## src/rtl/multicycle_ctrl_pkg.sv

```systemverilog
// Shared encodings for the multi-cycle RV32I sequencer: states, opcodes,
// datapath select codes and the ALU-op helper used by the field decoder.
package multicycle_ctrl_pkg;

  typedef enum logic [2:0] {
    ST_BOOT   = 3'd0,
    ST_FETCH  = 3'd1,
    ST_DECODE = 3'd2,
    ST_EXEC   = 3'd3,
    ST_MEM    = 3'd4,
    ST_WB     = 3'd5,
    ST_HALT   = 3'd6
  } state_t;

  localparam logic [6:0] OPC_R      = 7'b0110011;
  localparam logic [6:0] OPC_IALU   = 7'b0010011;
  localparam logic [6:0] OPC_LOAD   = 7'b0000011;
  localparam logic [6:0] OPC_STORE  = 7'b0100011;
  localparam logic [6:0] OPC_BRANCH = 7'b1100011;
  localparam logic [6:0] OPC_JAL    = 7'b1101111;
  localparam logic [6:0] OPC_JALR   = 7'b1100111;
  localparam logic [6:0] OPC_LUI    = 7'b0110111;
  localparam logic [6:0] OPC_AUIPC  = 7'b0010111;

  localparam logic [31:0] EBREAK_INST = 32'h0010_0073;

  typedef enum logic [3:0] {
    OP_R, OP_IALU, OP_LOAD, OP_STORE, OP_BRANCH,
    OP_JAL, OP_JALR, OP_LUI, OP_AUIPC, OP_ILL
  } op_class_t;

  typedef enum logic [2:0] {
    IMM_I = 3'd0,
    IMM_S = 3'd1,
    IMM_B = 3'd2,
    IMM_U = 3'd3,
    IMM_J = 3'd4
  } imm_sel_t;

  typedef enum logic [3:0] {
    ALU_ADD   = 4'd0,
    ALU_SUB   = 4'd1,
    ALU_SLL   = 4'd2,
    ALU_SLT   = 4'd3,
    ALU_SLTU  = 4'd4,
    ALU_XOR   = 4'd5,
    ALU_SRL   = 4'd6,
    ALU_SRA   = 4'd7,
    ALU_OR    = 4'd8,
    ALU_AND   = 4'd9,
    ALU_PASSB = 4'd10
  } alu_sel_t;

  typedef enum logic [1:0] {
    WB_MEM = 2'd0,
    WB_ALU = 2'd1,
    WB_PC4 = 2'd2
  } wb_sel_t;

  // inst[30] picks SRA for both R and I forms, but SUB only for R-type
  function automatic alu_sel_t alu_op(input logic [2:0] f3, input logic alt,
                                      input logic is_reg);
    case (f3)
      3'b000:  return (alt && is_reg) ? ALU_SUB : ALU_ADD;
      3'b001:  return ALU_SLL;
      3'b010:  return ALU_SLT;
      3'b011:  return ALU_SLTU;
      3'b100:  return ALU_XOR;
      3'b101:  return alt ? ALU_SRA : ALU_SRL;
      3'b110:  return ALU_OR;
      default: return ALU_AND;
    endcase
  endfunction

endpackage

```

## src/rtl/multicycle_ctrl_decoder.sv

```systemverilog
// Combinational decode of the registered instruction into datapath select
// fields, an opcode class, and legality / EBREAK flags.
module inst_field_decoder
  import multicycle_ctrl_pkg::*;
(
  input  logic [31:0] inst,
  output logic [2:0]  immSel,
  output logic [3:0]  ALUSel,
  output logic        Asel,
  output logic        Bsel,
  output logic [1:0]  WBSel,
  output logic        BrUn,
  output op_class_t   op_class,
  output logic        legal,
  output logic        is_ebreak
);

  logic [6:0] opcode;
  logic [2:0] funct3;

  assign opcode = inst[6:0];
  assign funct3 = inst[14:12];

  always_comb begin
    op_class = OP_ILL;
    immSel   = IMM_I;
    ALUSel   = ALU_ADD;
    Asel     = 1'b0;
    Bsel     = 1'b1;
    WBSel    = WB_ALU;
    BrUn     = 1'b0;
    case (opcode)
      OPC_R: begin
        op_class = OP_R;
        Bsel     = 1'b0;
        ALUSel   = alu_op(funct3, inst[30], 1'b1);
      end
      OPC_IALU: begin
        op_class = OP_IALU;
        ALUSel   = alu_op(funct3, inst[30], 1'b0);
      end
      OPC_LOAD: begin
        op_class = OP_LOAD;
        WBSel    = WB_MEM;
      end
      OPC_STORE: begin
        op_class = OP_STORE;
        immSel   = IMM_S;
      end
      OPC_BRANCH: begin
        op_class = OP_BRANCH;
        immSel   = IMM_B;
        Asel     = 1'b1;
        BrUn     = funct3[1];
      end
      OPC_JAL: begin
        op_class = OP_JAL;
        immSel   = IMM_J;
        Asel     = 1'b1;
        WBSel    = WB_PC4;
      end
      OPC_JALR: begin
        op_class = OP_JALR;
        WBSel    = WB_PC4;
      end
      OPC_LUI: begin
        op_class = OP_LUI;
        immSel   = IMM_U;
        ALUSel   = ALU_PASSB;
      end
      OPC_AUIPC: begin
        op_class = OP_AUIPC;
        immSel   = IMM_U;
        Asel     = 1'b1;
      end
      default: ;
    endcase
  end

  assign is_ebreak = (inst == EBREAK_INST);
  assign legal     = (op_class != OP_ILL) &&
                     !((op_class == OP_BRANCH) && (funct3[2:1] == 2'b01));

endmodule

```

## src/rtl/multicycle_ctrl.sv

```systemverilog
// Multi-cycle sequencer for the RV32I datapath with a single shared memory
// port; halts on EBREAK, illegal instruction or memory timeout.
module multicycle_ctrl
  import multicycle_ctrl_pkg::*;
#(
  parameter int unsigned TIMEOUT = 64,
  parameter int unsigned CNT_W   = 32
) (
  input  logic             clk,
  input  logic             rst_n,
  input  logic [31:0]      inst,
  input  logic             BrEq,
  input  logic             BrLt,
  input  logic             mem_ready,
  output logic             mem_req,
  output logic             mem_we,
  output logic             mem_isfetch,
  output logic             IRWEn,
  output logic             PCWEn,
  output logic             PCSel,
  output logic             RegWEn,
  output logic [2:0]       immSel,
  output logic             BrUn,
  output logic             Asel,
  output logic             Bsel,
  output logic [3:0]       ALUSel,
  output logic [1:0]       WBSel,
  output logic [2:0]       state,
  output logic             halt,
  output logic             illegal,
  output logic             bus_err,
  output logic [CNT_W-1:0] instret
);

  state_t      st;
  logic [31:0] wcnt;
  logic        timed_out;
  logic        taken;
  logic        sel_en;

  logic [2:0]  d_immSel;
  logic [3:0]  d_ALUSel;
  logic        d_Asel;
  logic        d_Bsel;
  logic [1:0]  d_WBSel;
  logic        d_BrUn;
  op_class_t   d_op;
  logic        d_legal;
  logic        d_ebreak;

  inst_field_decoder u_dec (
    .inst      (inst),
    .immSel    (d_immSel),
    .ALUSel    (d_ALUSel),
    .Asel      (d_Asel),
    .Bsel      (d_Bsel),
    .WBSel     (d_WBSel),
    .BrUn      (d_BrUn),
    .op_class  (d_op),
    .legal     (d_legal),
    .is_ebreak (d_ebreak)
  );

  assign state = st;

  // wcnt holds completed stall cycles; the stall that would bring it to
  // TIMEOUT halts instead, so a ready in that same cycle still completes.
  assign timed_out = (TIMEOUT != 0) && mem_req && !mem_ready &&
                     (wcnt == TIMEOUT - 1);

  always_comb begin
    taken = 1'b0;
    case (inst[14:12])
      3'b000:         taken = BrEq;
      3'b001:         taken = !BrEq;
      3'b100, 3'b110: taken = BrLt;
      3'b101, 3'b111: taken = !BrLt;
      default:        taken = 1'b0;
    endcase
  end

  always_comb begin
    mem_req     = 1'b0;
    mem_we      = 1'b0;
    mem_isfetch = 1'b0;
    IRWEn       = 1'b0;
    PCWEn       = 1'b0;
    PCSel       = 1'b0;
    RegWEn      = 1'b0;
    case (st)
      ST_FETCH: begin
        mem_req     = 1'b1;
        mem_isfetch = 1'b1;
        IRWEn       = mem_ready;
      end
      ST_EXEC: begin
        if (d_op == OP_BRANCH) begin
          PCWEn = 1'b1;
          PCSel = taken;
        end
      end
      ST_MEM: begin
        mem_req = 1'b1;
        mem_we  = (d_op == OP_STORE);
        PCWEn   = mem_ready && (d_op == OP_STORE);
      end
      ST_WB: begin
        RegWEn = 1'b1;
        PCWEn  = 1'b1;
        PCSel  = (d_op == OP_JAL) || (d_op == OP_JALR);
      end
      default: ;
    endcase
  end

  assign sel_en = (st != ST_BOOT) && (st != ST_HALT);
  assign immSel = sel_en ? d_immSel : '0;
  assign ALUSel = sel_en ? d_ALUSel : '0;
  assign Asel   = sel_en && d_Asel;
  assign Bsel   = sel_en && d_Bsel;
  assign WBSel  = sel_en ? d_WBSel : '0;
  assign BrUn   = sel_en && d_BrUn;

  always_ff @(posedge clk or negedge rst_n) begin
    if (!rst_n) begin
      st      <= ST_BOOT;
      wcnt    <= '0;
      instret <= '0;
      halt    <= 1'b0;
      illegal <= 1'b0;
      bus_err <= 1'b0;
    end else begin
      case (st)
        ST_BOOT: begin
          st   <= ST_FETCH;
          wcnt <= '0;
        end
        ST_FETCH: begin
          if (mem_ready) begin
            st <= ST_DECODE;
          end else if (timed_out) begin
            st      <= ST_HALT;
            halt    <= 1'b1;
            bus_err <= 1'b1;
          end else if (TIMEOUT != 0) begin
            wcnt <= wcnt + 32'd1;
          end
        end
        ST_DECODE: begin
          if (d_ebreak) begin
            st   <= ST_HALT;
            halt <= 1'b1;
          end else if (!d_legal) begin
            st      <= ST_HALT;
            halt    <= 1'b1;
            illegal <= 1'b1;
          end else begin
            st <= ST_EXEC;
          end
        end
        ST_EXEC: begin
          case (d_op)
            OP_BRANCH: begin
              st      <= ST_FETCH;
              wcnt    <= '0;
              instret <= instret + CNT_W'(1);
            end
            OP_LOAD, OP_STORE: begin
              st   <= ST_MEM;
              wcnt <= '0;
            end
            default: st <= ST_WB;
          endcase
        end
        ST_MEM: begin
          if (mem_ready) begin
            if (d_op == OP_STORE) begin
              st      <= ST_FETCH;
              wcnt    <= '0;
              instret <= instret + CNT_W'(1);
            end else begin
              st <= ST_WB;
            end
          end else if (timed_out) begin
            st      <= ST_HALT;
            halt    <= 1'b1;
            bus_err <= 1'b1;
          end else if (TIMEOUT != 0) begin
            wcnt <= wcnt + 32'd1;
          end
        end
        ST_WB: begin
          st      <= ST_FETCH;
          wcnt    <= '0;
          instret <= instret + CNT_W'(1);
        end
        ST_HALT: ;
        default: st <= ST_HALT;
      endcase
    end
  end

endmodule
```

## config.mk

```make
export PLATFORM = asap7
export DESIGN_NAME = multicycle_ctrl
export DESIGN_NICKNAME = d
export VERILOG_FILES = /design/src/rtl/multicycle_ctrl_pkg.sv /design/src/rtl/multicycle_ctrl_decoder.sv /design/src/rtl/multicycle_ctrl.sv
export SDC_FILE = /design/constraint.sdc
export NUM_CORES = 1
export LEC_CHECK = 0
export BUFFER_PORTS_ARGS = -buffer_cell BUFx2_ASAP7_75t_R
export CAP_MARGIN = 5
export CORE_MARGIN = 1
export CORE_UTILIZATION = 45
export CORNER = TC
export DETAILED_ROUTE_END_ITERATION = 16
export HOLD_SLACK_MARGIN = 6.0
export PLACE_DENSITY = 0.78
export SYNTH_ARGS = -nofsm -noshare
export SYNTH_HDL_FRONTEND = slang
export SYNTH_SLANG_ARGS = --single-unit
```

## constraint.sdc

```tcl
# times in ps, capacitances in fF
create_clock -name clk -period 448 [get_ports clk]
set_clock_uncertainty 15 [all_clocks]
set_input_delay 89.6 -clock clk [delete_from_list [all_inputs] [get_ports clk]]
set_output_delay 89.6 -clock clk [all_outputs]
set_load 0.5 [all_outputs]
```

==> impl_results.md, run 1 <==
- Unrepaired setup endpoints after global routing: false
- Yosys Warn Count: 1
- Commonest non-fill, non-tap cell in the layout: BUFx2
- Crit path capture type: output pin
- Power consumption: 0.5005 mW
- H-tree lvl count: 3
- CP Max Fanout: 10
- Vias in the first global route: 4861
- All-layer global routing usage: 0.08655
- Sequential fraction of the synthesis area: 0.4122
- Avg Cell Area, Syn: 0.1378 sq um
- Starting DRT DRC Count: 129
- Main synth FF type: DFFASRHQNx1
- Minimum clock period: 433.3 ps
- Synth Instances: 467
- CTS Buf Count: 9
- Io pins: 94
- # setup viols final: 0
- Status: complete, no violations
- Drt pass-1 iters: 3
- Area of the multi-input gates: 33.40 sq um
- CTS Root Cell: BUFx4
- Layout cell share with drive strength beyond 1: 0.3208
- Global placement routability congestion: 0.6081
- Hold-fix buffers, CTS: 0
- HPWL Detailed: 1033 um
- Initial core utilization: 0.4540
- First-pass GRT wire length: 2239 um
- Most frequent cells in the layout: BUFx2, DFFASRHQNx1, TIEHIx1, INVx1, OR3x1
- Crit path kind: reg2out
- Port buffer count: 93
- Grt ovf: 0
- FF+latch count, synth: 70
- Max rail drop VDD: 0.002157 V
- Register area: 26.54 sq um
- CTS sink cnt: 70
- Die Y: 13.96 um
- Clock Path Buffers: 2
- Critical path's slowest cell: DFFASRHQNx1
- Routed len/inst: 1.860 um
- Total wire length: 1347 um
- Critical path, cell by cell: BUFx3 -> AND2x2 -> OR3x1 -> AND3x1 -> AO32x1 -> BUFx2
- FILL cells: 765
- Die area: 194.9 sq um
- DR vias: 5107
- Num rows: 44
- Hold Path Class: in2async
- Clock Latency Late Sink: 63 ps
- CTS tree: done
- Fmax: 2308 MHz
- Drt via density: 7.054
- Area Overhead vs Synth: 21.43%
- Mapped Area: 64.37 sq um
- Resize count post-CTS: 0
- CP required: 343 ps
- # Max-Cap Violations: 0
- N_diodes: 0
- Crit-path max cell delay: 66 ps
- Max_slew headroom: 0.6033
- Clock transition at path regs: 22 ps
- Post-layout net count: 668
- Unique masters post-synth: 32
- Antenna Nets Post-Route: 0
- Final hold violation count: 0
- Critical Path Source Type: register
- Post-synth ARST share: 1.000
- DRC viols: 0
- Largest net degree at the start of global routing: 49
- Tcrit/Tclk final: 0.9672
- Core Area: 141.8 sq um
- Crit path DAT: 329 ps
- Fin. max-slew vios: 0
- Pwr dens: 6404 nW/um^2
- Die extent in x: 13.96 um
- Final setup TNS: 0 ps
- Worst-margin pin slew: 127.0 ps
- P_leak: 62.43 nW
## sequential cells by signal, summed over array words and instances (netlist names)
name	count
state	3
wcnt	32
illegal	1
bus_err	1
halt	1
instret	32
## worst max-delay path, delay by kind of cell, from the launching register on
| family | cells | cell delay [ps] |
|---|---|---|
| AND/OR/NAND/NOR | 3 | 113 |
| flip-flops | 1 | 66 |
| AO/OA/AOI/OAI | 1 | 33 |
| buffers and inverters | 2 | 52 |
## cell families after synthesis
family | count (synthesis) | share of synthesized area
buffers and inverters | 81 | 0.06818
other | 1 | 0.0006795
DFF | 70 | 0.4122
and+or+nand+nor | 220 | 0.3225
xor gates and xnor gates | 35 | 0.08856
AOI/OAI and AO/OA | 60 | 0.1078
## where the power goes
group          internal [mW]  total (mW)  switching (mW)  leakage [nW]
Sequential             0.129       0.141          0.0116          10.7
Combinational         0.0903       0.219           0.128          49.3
Clock                 0.0767       0.141          0.0641          2.47
## Yosys cell counts (all sizes together) (14+ instances only)
cell / number / area share
OR5: 18 / 0.033
DFFASRHQN: 70 / 0.41
AND4: 20 / 0.032
BUF: 21 / 0.026
AND2: 21 / 0.029
OR4: 27 / 0.043
AND3: 32 / 0.043
OR2: 14 / 0.019
OAI21: 21 / 0.038
OR3: 53 / 0.072
INV: 60 / 0.042
XNOR2: 29 / 0.074
## final timing paths
check | end | startpoint | slack [ps] | depth (start not counted)
max | ALUSel[3] | state[1]$_DFFE_PN0N_ | 15 | 6
min | instret[27]$_DFFE_PN0P_ | rst_n | 22 | 1
max reg2reg | instret[22]$_DFFE_PN0P_ | instret[7]$_DFFE_PN0P_ | 45 | 6
min reg2reg | bus_err$_DFFE_PN0P_ | bus_err$_DFFE_PN0P_ | 41 | 1
max in group asynchronous | wcnt[27]$_DFFE_PN0P_ | rst_n | 291 | 2
min in group clk | bus_err$_DFFE_PN0P_ | bus_err$_DFFE_PN0P_ | 41 | 1
## layer usage
| layer | global-route usage | vias up | share of wire | wire, um |
|---|---|---|---|---|
| M6 | 0 | 0 | 0 | 0 |
| M7 | 0 | - | 0 | 0 |
| M4 | 0.04493 | 56 | 0.13 | 176 |
| M2 | 0.1816 | 2782 | 0.35 | 465 |
| M3 | 0.1698 | 356 | 0.49 | 659 |
| M1 | - | 1913 | - | - |
| M5 | 0.02836 | 0 | 0.033 | 45 |
## layout make-up
class	instances	area share
Multi-Input combinational cell	315	0.4273
Clock buffer	15	0.02369
Sequential cell	70	0.3395
Tap cell	88	0.03283
Timing Repair Buffer	105	0.1017
Clock inverter	1	0.001119
Tie cell	70	0.03917
Inverter	60	0.03470
## through the flow
step	hold WS, ps	std cells	cell area [sq um]	utilization	setup slack [ps]
after global routing	21.40	724	78.16	0.5513	1.790
after detailed placement	42.13	706	76.05	0.5364	25.99
after floorplan	38.90	536	67.39	-	53.36
after CTS	23.39	723	78.08	0.5507	3.447
final	21.61	724	78.16	0.5513	14.68
after global placement	41.62	706	76.05	0.5364	33.33
## repair_timing
item,CTS,global route
hold endpoints to repair,0,0
setup buffers,1,1
setup endpoints to repair,5,2
cloned,0,0
Note: power is estimated with default switching activity, not from simulation.
==> run 2, diff against run 1 <==
--- a/config.mk
+++ b/config.mk
@@ -7,12 +7,14 @@
 export LEC_CHECK = 0
 export BUFFER_PORTS_ARGS = -buffer_cell BUFx2_ASAP7_75t_R
 export CAP_MARGIN = 5
+export CELL_PAD_IN_SITES_DETAIL_PLACEMENT = 1
+export CELL_PAD_IN_SITES_GLOBAL_PLACEMENT = 2
 export CORE_MARGIN = 1
-export CORE_UTILIZATION = 45
+export CORE_UTILIZATION = 37
 export CORNER = TC
 export DETAILED_ROUTE_END_ITERATION = 16
 export HOLD_SLACK_MARGIN = 6.0
-export PLACE_DENSITY = 0.78
+export PLACE_DENSITY = 0.92
 export SYNTH_ARGS = -nofsm -noshare
 export SYNTH_HDL_FRONTEND = slang
 export SYNTH_SLANG_ARGS = --single-unit
==> run 2 against run 1 <==
Effect of this change: count of clock-buffer cells in the layout decreased by 5; hold slack gained 14 ps; first-iteration DRC count is 0.78% higher; largest power group unchanged; wire length is 8.8% higher; total power fell by 3.2%; clock power is 14% lower; combinational power up 3%; non-clock buffer count up 2; setup slack gained 0.33 ps; critical path depth unchanged.
==> impl_results.md, run 2 (synthesis gave the netlist of run 1 again) <==
- Status: complete, no violations
- Final setup TNS: 0 ps (unchanged)
- Clock transition at path regs: 25 ps (+3 ps)
- Port buffer count: 93 (unchanged)
- Clock Latency Late Sink: 65 ps (about the same)
- Area of the multi-input gates: 33.42 sq um (about the same)
- Pwr dens: 6195 nW/um^2 (-3.3%)
- Pre-CTS setup slack: 23.77 ps (-2.221 ps)
- # Max-Cap Violations: 0 (unchanged)
- Crit path DAT: 328 ps (about the same)
- Fin. max-slew vios: 0 (unchanged)
- Global placement routability congestion: 0.5777 (-5.0%)
- Die area: 230.7 sq um (+18%)
- All-layer global routing usage: 0.07862 (-0.007933)
- CTS tree: done
- Clock Path Buffers: 2 (unchanged)
- Reg2reg start: instret[6]$_DFFE_PN0P_
- Tcrit/Tclk final: 0.9665 (about the same)
- Routed len/inst: 1.999 um (+7.4%)
- Hold Path Class: in2async
- Drt via density: 6.969 (-1.2%)
- Reg2Reg Setup Slack: 30 ps (-14 ps)
- Max rail drop VDD: 0.002253 V (+4.4%)
- Num rows: 48 (+9.1%)
- Io pins: 94 (unchanged)
- Minimum clock period: 433.0 ps (-0.3322 ps)
- First-pass GRT wire length: 2373 um (+6.0%)
- Worst setup startpoint: state[1]$_DFFE_PN0N_
- Core Area: 170.1 sq um (+20%)
- Crit path kind: reg2out
- DR vias: 5108 (+0.020%)
- Most frequent cells in the layout: BUFx2, DFFASRHQNx1, TIEHIx1, INVx1, OR3x1
- Die Y: 15.19 um (+8.8%)
- Unrepaired setup endpoints after global routing: false
- Vias in the first global route: 4893 (+0.66%)
- Critical Path Source Type: register
- Initial core utilization: 0.3785 (-0.07552)
- FILL cells: 1139 (+49%)
- CP required: 343 ps (about the same)
- CTS sink cnt: 70 (unchanged)
- Starting DRT DRC Count: 130 (+0.78%)
- Hold-fix buffers, CTS: 0 (unchanged)
- Drt pass-1 iters: 4 (+1)
- Register area: 26.54 sq um (unchanged)
- Post-layout net count: 670 (+0.30%)
- Layout cell share with drive strength beyond 1: 0.3250 (+0.004206)
- Max_slew headroom: 0.5031 (-0.1002)
- Area Overhead vs Synth: 21.56%
- CTS Root Cell: BUFx4
- Die extent in x: 15.19 um (+8.8%)
- HPWL Detailed: 1142 um (+11%)
- P_leak: 62.22 nW (-0.33%)
- Commonest non-fill, non-tap cell in the layout: BUFx2
- CTS Buf Count: 9 (unchanged)
- CP Max Fanout: 10 (unchanged)
- Worst-margin pin slew: 159.0 ps (+32.07 ps)
- Total wire length: 1465 um (+8.8%)
- # setup viols final: 0 (unchanged)
- Crit path capture type: output pin
- Antenna Nets Post-Route: 0 (unchanged)
- N_diodes: 0 (unchanged)
- RR Endpoint: instret[31]$_DFFE_PN0P_
- Setup WS post-layout: 15.02 ps (+0.3322 ps)
- Grt ovf: 0 (unchanged)
- Worst r2r path cells: 6 (unchanged)
- DRC viols: 0 (unchanged)
- Fmax: 2310 MHz (about the same)
- H-tree lvl count: 3 (unchanged)
- Largest net degree at the start of global routing: 37 (-24%)
- Final hold violation count: 0 (unchanged)
- Final core occ: 0.4601 (-0.09118)
-- run 2: per-stage QoR --
step | std cells | power, mW | area, sq um | hold slack [ps]
after floorplan | 536 | 0.3112 | 67.39 | 38.90
after global placement | 715 | 0.3570 | 76.37 | 41.77
after detailed placement | 715 | 0.3598 | 76.37 | 42.66
after CTS | 730 | 0.4795 | 77.90 | 35.28
after global routing | 733 | 0.5061 | 78.25 | 36.10
final | 733 | 0.4847 | 78.25 | 35.93
-- run 2: layout make-up --
type | instances | share of cell area
clock inverter | 5 | 0.005217
clock buffer | 10 | 0.01435
multi-input combinational | 315 | 0.4271
tie | 70 | 0.03913
tap | 96 | 0.03577
sequential | 70 | 0.3391
inverter | 60 | 0.03484
timing repair buffer | 107 | 0.1045
-- run 2: what timing repair did --
item,4_1_cts,5_1_grt
endpoints found under the setup margin,0,3
setup buffers,0,3
resized for setup,0,2
hold endpoints to repair,0,0
-- run 2: critical path, stage by stage (launching register included) --
cell,delay (ps)
DFFASRHQNx1,75
BUFx3,34
AND2x2,26
OR3x2,47
AND3x1,29
AO32x1,32
BUFx2,19
-- run 2: layer usage --
layer / vias to the layer above / wire [um] / global-route usage / share of wire
M1: 1915 / - / - / -
M2: 2856 / 561 / 0.1772 / 0.38
M3: 278 / 720 / 0.1548 / 0.49
M4: 59 / 119 / 0.01915 / 0.081
M5: 0 / 64 / 0.03321 / 0.044
M6: 0 / 0 / 0 / 0
M7: - / 0 / 0 / 0
-- run 2: report_power, final --
group | leakage (nW) | internal (mW) | total (mW) | switching [mW]
clock | 1.84 | 0.0506 | 0.121 | 0.0706
sequential | 10.7 | 0.129 | 0.139 | 0.00928
combinational | 49.7 | 0.0927 | 0.225 | 0.132
-- run 2: how the worst max path moves through the flow --
stage,end,slack (ps)
finish,ALUSel[1],15
global route,ALUSel[1],0.8
CTS,PCWEn,0.5
detailed placement,wcnt[23]$_DFFE_PN0P_,24
global placement,wcnt[24]$_DFFE_PN0P_,31
floorplan,wcnt[8]$_DFFE_PN0P_,53
